--- config.mk ---
export PLATFORM = asap7
export DESIGN_NAME = mips_sim_supervisor
export DESIGN_NICKNAME = d
export VERILOG_FILES = /design/src/rtl/mips_sim_pkg.sv /design/src/rtl/sat_counter.sv /design/src/rtl/mips_sim_supervisor.sv
export SDC_FILE = /design/constraint.sdc
export NUM_CORES = 1
export LEC_CHECK = 0
export BUFFER_PORTS_ARGS = -buffer_cell BUFx3_ASAP7_75t_R
export CAP_MARGIN = 20
export CORE_AREA = 1 1 18.7 18.9
export CORNER = TC
export DETAILED_ROUTE_END_ITERATION = 16
export DIE_AREA = 0 0 19.7 19.9
export GPL_ROUTABILITY_DRIVEN = 1
export PLACE_DENSITY = 0.71
export SYNTH_ARGS = -nofsm -noshare
export SYNTH_HDL_FRONTEND = slang
export SYNTH_SLANG_ARGS = --single-unit
export TNS_END_PERCENT = 100
--- constraint.sdc ---
# times in ps, capacitances in fF
create_clock -name clk -period 670 [get_ports clk]
set_input_delay 67 -clock clk [delete_from_list [all_inputs] [get_ports clk]]
set_output_delay 67 -clock clk [all_outputs]
set_load 1 [all_outputs]
--- src/rtl/mips_sim_pkg.sv ---
// Shared definitions for the MIPS simulation supervisor.
//   sim_status_e         verdict / FSM state encoding, also driven on the status port
//   BOOT_FAIL_CODE       fail_code reported when the first fetch misses the boot PC
//   *_ADDR_DEFAULT       default tohost / console store addresses, shared with mips_tb
//                        and the program loaders
package mips_sim_pkg;

    typedef enum logic [2:0] {
        StReset   = 3'd0,
        StRun     = 3'd1,
        StPass    = 3'd2,
        StFail    = 3'd3,
        StTimeout = 3'd4,
        StHang    = 3'd5
    } sim_status_e;

    localparam logic [31:0] BOOT_FAIL_CODE       = 32'hB007_0BAD;
    localparam logic [31:0] TOHOST_ADDR_DEFAULT  = 32'hFFFF_FFF0;
    localparam logic [31:0] CONSOLE_ADDR_DEFAULT = 32'hFFFF_FFF4;

    function automatic logic is_terminal(input sim_status_e s);
        return (s == StPass) || (s == StFail) || (s == StTimeout) || (s == StHang);
    endfunction

endpackage

--- src/rtl/sat_counter.sv ---
// Saturating up-counter with synchronous clear.
//   clk, rst   clock and asynchronous active-high reset (count -> 0)
//   clr        synchronous clear, wins over inc
//   inc        add one; holds at all-ones instead of wrapping
//   count      current value
module sat_counter #(
    parameter int unsigned WIDTH = 32
) (
    input  logic             clk,
    input  logic             rst,
    input  logic             clr,
    input  logic             inc,
    output logic [WIDTH-1:0] count
);

    always_ff @(posedge clk or posedge rst) begin
        if (rst) begin
            count <= '0;
        end else if (clr) begin
            count <= '0;
        end else if (inc && (count != '1)) begin
            count <= count + 1'b1;
        end
    end

endmodule

--- src/rtl/mips_sim_supervisor.sv ---
// Simulation supervisor for mips_cpu_adv + Memory.
// Releases the CPU reset RESET_CYCLES clocks after rst falls, checks the boot fetch, decodes
// tohost / console stores, runs cycle and stall watchdogs and holds a sticky verdict.
//   clk, rst                 clock, asynchronous active-high reset
//   inst_addr, data_addr     CPU fetch and data addresses
//   data_in, mem_write       CPU store data and strobe
//   cpu_rst                  reset to CPU/memory (async assert, sync release)
//   running, done, pass      RUN / any terminal state / PASS
//   status                   sim_status_e encoding of the current state
//   fail_code                failing tohost value or BOOT_FAIL_CODE
//   console_valid/_byte      one-cycle pulse per console store, byte held until the next
//   cycle_count, store_count saturating RUN-cycle and accepted-store counts
module mips_sim_supervisor
    import mips_sim_pkg::*;
#(
    parameter int unsigned        ADDR_W       = 32,
    parameter int unsigned        DATA_W       = 32,
    parameter int unsigned        RESET_CYCLES = 2,
    parameter logic [ADDR_W-1:0]  RESET_PC     = ADDR_W'(32'h1000),
    parameter logic [ADDR_W-1:0]  TOHOST_ADDR  = ADDR_W'(TOHOST_ADDR_DEFAULT),
    parameter logic [ADDR_W-1:0]  CONSOLE_ADDR = ADDR_W'(CONSOLE_ADDR_DEFAULT),
    parameter logic [DATA_W-1:0]  PASS_CODE    = DATA_W'(32'h1),
    parameter int unsigned        MAX_CYCLES   = 100000,
    parameter int unsigned        STALL_LIMIT  = 1024,
    parameter int unsigned        CNT_W        = 32
) (
    input  logic              clk,
    input  logic              rst,
    input  logic [ADDR_W-1:0] inst_addr,
    input  logic [ADDR_W-1:0] data_addr,
    input  logic [DATA_W-1:0] data_in,
    input  logic              mem_write,
    output logic              cpu_rst,
    output logic              running,
    output logic              done,
    output logic              pass,
    output logic [2:0]        status,
    output logic [DATA_W-1:0] fail_code,
    output logic              console_valid,
    output logic [7:0]        console_byte,
    output logic [CNT_W-1:0]  cycle_count,
    output logic [CNT_W-1:0]  store_count
);

    localparam int unsigned RC_W = $clog2(RESET_CYCLES + 1);

    sim_status_e       state_q, state_d;
    logic [RC_W-1:0]   rst_cnt_q;
    logic [ADDR_W-1:0] prev_addr_q;
    logic [DATA_W-1:0] fail_code_q;
    logic              console_valid_q;
    logic [7:0]        console_byte_q;
    logic [CNT_W-1:0]  stall_count;

    logic in_run, in_reset, first_cycle, boot_bad, tohost_wr, console_wr;
    logic same_pc, stall_hit, timeout_hit;

    assign in_run      = (state_q == StRun);
    assign in_reset    = (state_q == StReset);
    // cycle_count only sits at 0 during the first RUN cycle
    assign first_cycle = in_run && (cycle_count == '0);
    assign boot_bad    = first_cycle && (inst_addr != RESET_PC);
    assign tohost_wr   = in_run && mem_write && (data_addr == TOHOST_ADDR);
    assign console_wr  = in_run && mem_write && (data_addr == CONSOLE_ADDR);
    // prev_addr_q is loaded on every edge, so a fetch address held across the reset release
    // already counts as unchanged on the first RUN edge
    assign same_pc     = (inst_addr == prev_addr_q);
    assign stall_hit   = in_run && same_pc && (stall_count == CNT_W'(STALL_LIMIT - 1));
    assign timeout_hit = in_run && (cycle_count == CNT_W'(MAX_CYCLES - 1));

    sat_counter #(.WIDTH(CNT_W)) u_cycle_cnt (
        .clk   (clk),
        .rst   (rst),
        .clr   (in_reset),
        .inc   (in_run),
        .count (cycle_count)
    );

    sat_counter #(.WIDTH(CNT_W)) u_store_cnt (
        .clk   (clk),
        .rst   (rst),
        .clr   (in_reset),
        .inc   (in_run && mem_write),
        .count (store_count)
    );

    sat_counter #(.WIDTH(CNT_W)) u_stall_cnt (
        .clk   (clk),
        .rst   (rst),
        .clr   (in_reset || !same_pc),
        .inc   (in_run),
        .count (stall_count)
    );

    // State register
    always_ff @(posedge clk or posedge rst) begin
        if (rst) begin
            state_q <= StReset;
        end else begin
            state_q <= state_d;
        end
    end

    // Next state; RUN exits are ordered boot check > tohost > HANG > TIMEOUT
    always_comb begin
        state_d = state_q;
        case (state_q)
            StReset: begin
                if (rst_cnt_q <= RC_W'(1)) state_d = StRun;
            end
            StRun: begin
                if (boot_bad) begin
                    state_d = StFail;
                end else if (tohost_wr) begin
                    state_d = (data_in == PASS_CODE) ? StPass : StFail;
                end else if (stall_hit) begin
                    state_d = StHang;
                end else if (timeout_hit) begin
                    state_d = StTimeout;
                end
            end
            default: state_d = state_q;
        endcase
    end

    // Reset sequencer, verdict payload and console capture
    always_ff @(posedge clk or posedge rst) begin
        if (rst) begin
            rst_cnt_q       <= RC_W'(RESET_CYCLES);
            prev_addr_q     <= '0;
            fail_code_q     <= '0;
            console_valid_q <= 1'b0;
            console_byte_q  <= '0;
        end else begin
            prev_addr_q     <= inst_addr;
            console_valid_q <= console_wr;
            if (in_reset && (rst_cnt_q != '0)) begin
                rst_cnt_q <= rst_cnt_q - 1'b1;
            end
            if (boot_bad) begin
                fail_code_q <= DATA_W'(BOOT_FAIL_CODE);
            end else if (tohost_wr && (data_in != PASS_CODE)) begin
                fail_code_q <= data_in;
            end
            if (console_wr) begin
                console_byte_q <= data_in[7:0];
            end
        end
    end

    // Outputs
    always_comb begin
        cpu_rst = in_reset;
        running = in_run;
        done    = is_terminal(state_q);
        pass    = (state_q == StPass);
        status  = state_q;
    end

    assign fail_code     = fail_code_q;
    assign console_valid = console_valid_q;
    assign console_byte  = console_byte_q;

endmodule

After elaboration in Yosys (flattened, before gate mapping)
Cells that the tools add are included.
- register bits: 174
- input bits: 99
- output and inout port bits: 112
- add/subtract/negate cells: 4
- magnitude comparators: 1
- equality and inequality tests: 18
- mux-type cells: 15
- reduce and logical (&&, ||, !) cells: 27
- operators with widths (kind ; count):
    $mux 32 ; 8
    $add 32x1->32 const B ; 3
    $ne 32x32->1 const B ; 3
    $eq 32x32->1 const B ; 2
    $eq 32x1->1 const B ; 1
    $eq 32x10->1 const B ; 1
    $eq 32x17->1 const B ; 1
    $eq 32x32->1 ; 1
    $logic_not 32->1 ; 1
    $ne 32x1->1 const B ; 1
    $ne 32x13->1 const B ; 1
    $mux 3 ; 5
    $logic_and 1x1->1 ; 13
    $reduce_bool 2->1 ; 6
    $eq 3x2->1 const B ; 2
    $eq 3x3->1 const B ; 2
    $pmux 3 s2 ; 1
    $ne 5x1->1 const B ; 1
    $logic_or 1x1->1 ; 4
    $eq 3x1->1 const B ; 1
    $logic_not 3->1 ; 1
    $reduce_and 3->1 ; 1
    $le 2x1->1 const B ; 1
    $ne 2x1->1 const B ; 1
    other kinds (3) ; 3

Logic depth before layout (Yosys ltp)
Gate-level depths: netlist of the first run.
- depth in word-level cells: 7
- mapped depth: 10
- depth with buffers taken out: 7

Modules after synthesis
From an unflattened synthesis of the first run, not the netlist that was laid out.
- cell total of the unflattened synthesis: 1067
- area total of the unflattened synthesis: 148.366 µm²
- by module, submodules not included (module ; instances ; cells each ; area each (µm²) ; sequential area each (µm²)):
    sat_counter ; 3 ; 224 ; 30.020 ; 12.131
    mips_sim_supervisor ; 1 ; 395 ; 58.305 ; 29.568

Worst setup path after synthesis of the first run
No wires, ideal clock.
- path kind: register to register
- start point: register u_store_cnt.count[2]
- end point: register u_store_cnt.count[2]
- library setup time: 26.2 ps
- arrival time: 351.7 ps
- data required time: 643.8 ps
- path slack: 292.1 ps
- cell stages (with the launch flop): 10
- path buffers: 3
- clock period less this slack: 377.9 ps
- path through: DFFASRHQNx1 OR4x1 BUFx6f OR4x2 OR3x2 OA21x2 BUFx6f BUFx12f OR3x1 OAI21x1
- word-level cells in the longest chain between the ends: 3
- elaborated cells on any way between the ends: 6
- classes of those cells: 1 x add/sub; 1 x eq/ne; 2 x mux; 2 x reduce/logical
- RTL lines (element ; RTL line ; RTL):
    start: declaration ; sat_counter.sv:13 ; output logic [WIDTH-1:0] count
    start signal: assignment ; sat_counter.sv:22 ; count <= count + 1'b1;
    $add 32x1->32 or $ne 32x32->1 (tied branches) ; sat_counter.sv:22, sat_counter.sv:21 ;
    $mux 32 or $logic_and 1x1->1 (tied branches) ; sat_counter.sv:21 ; end else if (inc && (count != '1)) begin
    $mux 32 or $reduce_bool 2->1 (tied branches) ; -- ;
Parallel ways exist; a longest one is shown, timed or not. The select of a mux whose other input is x is not followed.
A chain may end at the register's enable or synchronous reset.

Worst setup path in the final report of the first run
- start point: register state_q[0], in the netlist status[0]
- end point: register u_stall_cnt.count[31]
- word-level cells in the longest chain between the ends: 3
- elaborated cells on any way between the ends: 6
- classes of those cells: 1 x eq/ne; 1 x mux; 4 x reduce/logical
- RTL lines (element ; RTL line ; RTL):
    start: declaration ; mips_sim_supervisor.sv:47 ; sim_status_e state_q, state_d;
    start signal: assignment ; mips_sim_supervisor.sv:98 ; state_q <= StReset;
    start signal: assignment ; mips_sim_supervisor.sv:100 ; state_q <= state_d;
    $eq 3x1->1 or $logic_not 3->1 (tied branches) ; mips_sim_supervisor.sv:58, mips_sim_supervisor.sv:59 ;
    $logic_and 1x1->1 or $logic_or 1x1->1 (tied branches) ; sat_counter.sv:21, mips_sim_supervisor.sv:90 ;
    $reduce_bool 2->1 (no line) or $mux 32 (tied branches) ; -- ;
    end signal: assignment ; sat_counter.sv:22 ;
    end: declaration ; sat_counter.sv:13 ;
Parallel ways exist; a longest one is shown, timed or not.

==> results by group, run 1 <==
Outcome
  • Result of the run: completed

Routing
  • Routed vias: 11300
  • Pre-antenna DRT Iters: 4
  • Avg Vias per Cell: slightly above 7
  • Number of DRC markers in iteration 0: 264
  • Wirelength per Cell: 2.10 um
  • Total wirelength of the detailed-routed design: 3.28 mm
  • Detail Route Antenna Nets: 0
  • Drt drc: 0

Hold path
  • Start point of the worst hold path: data_in[2]
  • HP Class: in2reg
  • Capture endpoint of the worst hold path: console_byte[2]$_DFFE_PP0P_
  • Min-Delay Path Depth: 2

Clock network
  • Clk slew on worst S/H paths: between 15 and 20 ps
  • Number of H-tree levels: 4
  • Cts bufs inserted: 17
  • Clock Latency Late Sink: 90 ps
  • Clock sinks: about 170
  • Max clock buf depth: 2
  • Root Buffer: BUFx4
  • Clock tree from TritonCTS: done

Finish
  • Layout Area Growth over Synthesis: 26.0%
  • Number of nets in the finished design: 1513
  • Most common library cell in the layout ignoring fill and taps: BUFx3
  • Post-route core utilization: 56.5%
  • Antenna diode instance count: 0
  • Top library cells by usage in the layout, fill and taps aside: 212 x BUFx3, 174 x DFFASRHQNx1, 174 x TIEHIx1, 148 x INVx1, 97 x AO21x1
  • Fraction of final layout cells with drive strength greater than 1: 35.1%

Synthesis
  • Share of flip-flops with an asynchronous set or reset: 100%
  • Synth Instances: about 1000
  • Mean Syn Cell Area: ~0.14 um2
  • Mapped Area: 141 um2
  • Post-synthesis sequential element count: around 170
  • Proportion of synthesized chip area in sequential cells: 46.7%
  • Number of distinct library cells after synthesis: 41
  • Dominant synthesized flop cell: DFFASRHQNx1
  • Synth warnings: 1

Setup path
  • R2R Setup Slk: ~180 ps
  • Critical path arrival: 557 ps
  • Critical-path maximum fanout: 25
  • Crit path required time: 736 ps
  • Setup Crit Path Kind: reg2reg
  • Nature of the critical path startpoint: register
  • Number of cells on the worst reg-to-reg path: 6
  • Endpoint kind of the worst setup timing path: register
  • Crit Reg-Reg Endpoint: u_stall_cnt.count[31]$_DFFE_PP0P_
  • Origin of the critical flop-to-flop path: status[0]$_DFFE_PP0P_

Global route
  • M2 Use GR: 24.5%
  • GR M3 Demand/Resource: 19.7%
  • First-pass GRT wire length: 5.14 mm
  • M4 capacity usage during global routing: 3.14%
  • Largest net degree at the start of global routing: 109
  • Most used routing layer in global routing: M2
  • Total congestion overflow: 0
  • Vias in the first global route: between 10000 and 15000
  • Overall track demand over capacity in global routing: 10.1%

Timing
  • Worst-Margin Slew: 209 ps
  • Worst setup skew after layout: 10.1 ps
  • Setup violations, final: 0
  • Post-route minimum period: roughly 490 ps
  • Unrepaired setup endpoints after global routing: false
  • Max-slew violation count: 0
  • Top achievable clock speed: 2.04 GHz
  • Final hold viol count: 0
  • Crit share post-route: 73.2%
  • Worst rel slew slack: 34.8%
  • Setup_tns: 0 ps

Floorplanning
  • Die Outline Area: 392 um2
  • Floorplan core area: ~310 um2
  • Width of the die: 19.7 um
  • Number of top-level pins: 211
  • Rows: between 60 and 70
  • Starting utilization of the core area: 44.9%
  • Die Y-Extent: 19.9 um

Placement
  • IO Port Bufs: 210
  • Half-perimeter wire length of the detailed placement result: 2.33 mm
  • Gp weighted congestion: 0.580

Power and ir drop
  • Static leakage power: 0.152 uW
  • Internal power contribution: about 350 uW
  • Power per standard cell area: 2800 nW/um2
  • Portion of total power attributed to the clock network: 50.5%
  • Share of power burned in registers: 39.6%
  • Worst ir drop on vdd: 1520 uV
  • Switching fraction of total power: between 20% and 30%
  • Combinational share of power: 9.8%
  • Switching Power: about 150 uW

Job
  • Max-cap check violation count: 0
-- cell type report --
cell class / instances / area [um2]
fill: 1646 / 137
timing repair buffer: 284 / 23.9
inverter: 150 / 6.63
sequential: 174 / 66.0
clock inverter: 10 / 1.37
tie: 174 / 7.61
clock buffer: 22 / 3.97
multi-input combinational: 613 / 64.7
tap: 132 / 3.85
-- metal layers --
| metal | wire length, um | part of all wire, % |
|---|---|---|
| M6 | 0 | 0 |
| M5 | 85 | 2.6 |
| M2 | 1250 | 38 |
| M3 | 1580 | 48 |
| M4 | 363 | 11 |
| M7 | 0 | 0 |
-- power by group through the flow --
stage               Clock [uW]  Combinational, uW  Sequential [uW]
floorplan                    0               21.8              203
global placement             0               41.0              202
detailed placement           0               41.2              203
CTS                        254               47.7              197
global route               263               51.6              197
finish                     251               48.9              197
-- worst max path at each step --
stage	from	end	cells past startpoint
4_1_cts	status[0]$_DFFE_PP0P_	u_stall_cnt.count[31]$_DFFE_PP0P_	6
5_1_grt	status[0]$_DFFE_PP0P_	u_stall_cnt.count[31]$_DFFE_PP0P_	6
2_1_floorplan	rst	rst_cnt_q[1]$_DFFE_PP1P_	1
3_3_place_gp	status[0]$_DFFE_PP0P_	u_stall_cnt.count[31]$_DFFE_PP0P_	6
6_report	status[0]$_DFFE_PP0P_	u_stall_cnt.count[31]$_DFFE_PP0P_	6
3_5_place_dp	status[0]$_DFFE_PP0P_	u_stall_cnt.count[31]$_DFFE_PP0P_	6
-- synth_stat cells (7+ instances only) --
cell type | count | area share (%)
OA211x2 | 28 | 2.3
AOI21x1 | 15 | 1.2
NOR3x1 | 7 | 0.79
BUFx2 | 30 | 1.5
XNOR2x2 | 12 | 1.4
OR5x1 | 19 | 1.6
NAND2x1 | 21 | 1.3
OA21x2 | 43 | 3.1
OR2x2 | 31 | 1.9
OR4x1 | 41 | 3.0
AO221x1 | 8 | 0.83
OAI21x1 | 28 | 2.3
AND4x1 | 46 | 3.3
INVx1 | 149 | 4.6
NOR2x1 | 31 | 1.9
DFFASRHQNx1 | 174 | 47
AO21x1 | 97 | 6.0
AND3x1 | 45 | 2.8
AND2x2 | 23 | 1.4
AND5x1 | 16 | 1.3
XOR2x2 | 33 | 3.7
OR3x1 | 39 | 2.4
-- worst max-delay path, cell delays in order (launching register included) --
cell and delay [ps]:
DFFASRHQNx1 101, INVx2 33, NAND2x1 29, INVx1 99, AND4x1 121, AND5x1 54
OA21x2 22
-- registers in the layout (all words and copies together), names as in the netlist --
| name | count |
|---|---|
| console_byte | 8 |
| console_valid | 1 |
| fail_code | 32 |
| prev_addr_q | 32 |
| rst_cnt_q | 2 |
| status | 3 |
| u_cycle_cnt.count | 32 |
| u_stall_cnt.count | 32 |
| u_store_cnt.count | 32 |
-- stage by stage --
stage / area (um2) / total power (uW) / setup slack, ps / hold WS (ps) / instances
2_1_floorplan: 149 / 225 / 271 / 56.6 / 1155
3_3_place_gp: 167 / 243 / 198 / 60.9 / 1456
3_5_place_dp: 167 / 244 / 191 / 60.8 / 1456
4_1_cts: 177 / 499 / 186 / 0.688 / 1553
5_1_grt: 178 / 512 / 166 / 0.0691 / 1559
6_report: 178 / 498 / 180 / 4.85 / 1559
-- logic make-up after synthesis --
logic type	Yosys count	synth area share (%)
and+or+nand+nor	327	22.5
AOI/OAI and AO/OA	240	18.1
buffers and inverters	194	7.46
DFF	174	46.7
xor gates and xnor gates	46	5.23
other	1	0.0310
-- repair_timing --
| action | 4_1_cts | 5_1_grt |
|---|---|---|
| hold endpoints to repair | 33 | 16 |
| resized for setup | 0 | 0 |
| setup buffers | 0 | 0 |
| hold buffers | 65 | 6 |
Note: power is estimated with default switching activity, not from simulation.
==> inputs of run 2 (changes only) <==
- clock period: 670 -> 430 ps (I/O delays scaled with it)
==> run 2 against run 1 <==
Critical endpoint is now u_stall_cnt.count[8]$_DFFE_PP0P_. Clock skew fell by 2.2 ps. Total power grew 62%. Combinational power grew 89%. Utilization up 2.7 points. Setup slack got worse by 150 ps. Routed wire length rose by 6.6%. First-iteration DRC count increased by 8.3%. Fmax rose by 22%. Design area up 4.9%.
==> results by group, run 2 (synthesis results as in run 1) <==
Power and ir drop
  • Power per standard cell area: 4330 nW/um2 (+55%)
  • Static leakage power: 0.162 uW (+6.8%)
  • Worst ir drop on vdd: 2550 uV (+68%)

Floorplanning
  • Die Outline Area: 392 um2 (unchanged)
  • Number of top-level pins: 211 (unchanged)
  • Starting utilization of the core area: 44.9% (unchanged)
  • Width of the die: 19.7 um (unchanged)
  • Rows: 66 (unchanged)
  • Floorplan core area: 315 um2 (unchanged)
  • Die Y-Extent: 19.9 um (unchanged)

Global route
  • Vias in the first global route: 10800 (+7.1%)
  • Largest net degree at the start of global routing: 107 (-1.8%)
  • First-pass GRT wire length: 5.48 mm (+6.7%)
  • Overall track demand over capacity in global routing: 10.8% (+0.66 points)
  • Total congestion overflow: 0 (unchanged)

Setup path
  • Setup Crit Path Kind: reg2reg
  • Crit path required time: 507 ps (-230 ps)
  • Critical-path maximum fanout: 25 (unchanged)
  • Critical path arrival: 479 ps (-77 ps)
  • Endpoint kind of the worst setup timing path: register
  • Nature of the critical path startpoint: register

Routing
  • M4 routed WL: 358 um (-1.4%)
  • Total wirelength of the detailed-routed design: 3.49 mm (+6.6%)
  • M3 routed wirelength: 1.71 mm (+8.2%)
  • Pre-antenna DRT Iters: 4 (unchanged)
  • Avg Vias per Cell: 7.11 (-1.7%)
  • Detail Route Antenna Nets: 0 (unchanged)
  • Number of DRC markers in iteration 0: 286 (+8.3%)
  • Routed M2 length: 1.30 mm (+4.0%)
  • Topmost layer with routed signal wires: M5
  • Wirelength per Cell: 2.10 um (about the same)
  • Drt drc: 0 (unchanged)
  • Routed vias: 11800 (+4.7%)

Timing
  • Worst-Margin Slew: 155 ps (-53.4 ps)
  • Top achievable clock speed: 2.48 GHz (+22%)
  • Setup violations, final: 0 (unchanged)
  • Setup_tns: 0 ps (unchanged)
  • Final hold viol count: 0 (unchanged)
  • Post-route minimum period: 403 ps (-87.7 ps)
  • Worst rel slew slack: 51.5% (+17 points)
  • Unrepaired setup endpoints after global routing: false
  • Max-slew violation count: 0 (unchanged)
  • Worst setup skew after layout: 7.91 ps (-2.22 ps)
  • Crit share post-route: 93.7% (+20 points)

Finish
  • Top library cells by usage in the layout, fill and taps aside: 229 x BUFx3, 174 x DFFASRHQNx1, 174 x TIEHIx1, 157 x BUFx2, 148 x INVx1
  • Number of nets in the finished design: 1617 (+6.9%)
  • Finished Layout Cells: 1662 (+6.6%)
  • Layout Area Growth over Synthesis: 32.1%
  • Footprint of the multi-input gates: 64.7 um2 (unchanged)
  • Antenna diode instance count: 0 (unchanged)
  • Most common library cell in the layout ignoring fill and taps: BUFx3
  • Sequential cell area: 66.0 um2 (unchanged)
  • Number of inserted filler cells in the final layout: 1590 (-3.4%)
  • Fraction of final layout cells with drive strength greater than 1: 39.5% (+4.4 points)

Clock network
  • Number of H-tree levels: 4 (unchanged)
  • Root Buffer: BUFx4
  • Clock sinks: 174 (unchanged)
  • Clock Latency Late Sink: 88 ps (-2 ps)
  • Clk slew on worst S/H paths: 18 ps (about the same)
  • Clock tree from TritonCTS: done
  • Cts bufs inserted: 17 (unchanged)
  • Max clock buf depth: 2 (unchanged)

Hold path
  • HP Class: in2reg

Outcome
  • Result of the run: completed

Placement
  • Half-perimeter wire length of the detailed placement result: 2.39 mm (+2.6%)
  • Gp weighted congestion: 0.564 (-2.8%)
  • Number of placed cells counting well taps: 1473 (+1.2%)
  • IO Port Bufs: 210 (unchanged)

Job
  • Max-cap check violation count: 0 (unchanged)
## run 2: cell types whose count changed in the layout (fill, tap and decap cells not counted), sizes merged
cell and change:
CKINVDC +1, BUF +102
## run 2: worst paths after layout
check                           cells past startpoint                        startpoint  slack (ps)                                end
worst min register to register                      1          rst_cnt_q[1]$_DFFE_PP1P_          60           rst_cnt_q[1]$_DFFE_PP1P_
worst min-delay path                                3                     data_addr[26]           4            console_valid$_DFF_PP0_
max in group asynchronous                           6                               rst         276  u_cycle_cnt.count[10]$_DFFE_PP0P_
min in group asynchronous                           5                               rst          17        console_byte[6]$_DFFE_PP0P_
worst max register to register                      6  u_stall_cnt.count[2]$_DFFE_PP0P_          27   u_stall_cnt.count[8]$_DFFE_PP0P_
worst max-delay path                                6  u_stall_cnt.count[2]$_DFFE_PP0P_          27   u_stall_cnt.count[8]$_DFFE_PP0P_
## run 2: critical path, cell delays in order, from the launching register on
cell and delay [ps]:
DFFASRHQNx1 73, OR4x1 63, OR3x1 52, OR4x1 52
AND4x1 73, AND5x1 54, AO21x1 22
## run 2: repair_timing
| action | in CTS | in global routing |
|---|---|---|
| hold endpoints to repair | 115 | 40 |
| setup buffers | 0 | 0 |
| hold buffers | 155 | 2 |
| resized for setup | 0 | 0 |
## run 2: layout make-up
class | count | area share (%)
inverters | 150 | 3.56
tie cells | 174 | 4.08
repair buffers | 388 | 17.2
multi-input cells | 613 | 34.7
clock buffers | 20 | 2.13
well taps | 132 | 2.06
flip-flops and latches | 174 | 35.4
clock inverters | 11 | 0.969
## run 2: metal layers
layer  GRT usage, %  up-vias
M1                -     4347
M4             3.09      129
M5             2.99        0
M3             21.9      792
M6                0        0
M2             24.8     6553
M7                0        -
## run 2: through the flow
step | setup WS (ps) | power (uW) | util, % | area [um2] | hold WS [ps]
detailed placement | 36.1 | 380 | 53.7 | 169 | 49.7
global placement | 41.7 | 380 | 53.7 | 169 | 49.6
CTS | 27.9 | 807 | 59.1 | 186 | 0.836
floorplan | 52.1 | 350 | - | 149 | 32.6
global route | 14.6 | 828 | 59.3 | 187 | 0.511
finish | 27.3 | 808 | 59.3 | 187 | 3.68
## run 2: power breakdown
| group | leakage, uW | switching (uW) | internal, uW | total, uW |
|---|---|---|---|---|
| clock | 0.00744 | 200 | 208 | 408 |
| sequential | 0.0274 | 2.15 | 305 | 307 |
| combinational | 0.127 | 42.4 | 49.9 | 92.4 |
| total | 0.162 | 245 | 563 | 808 |
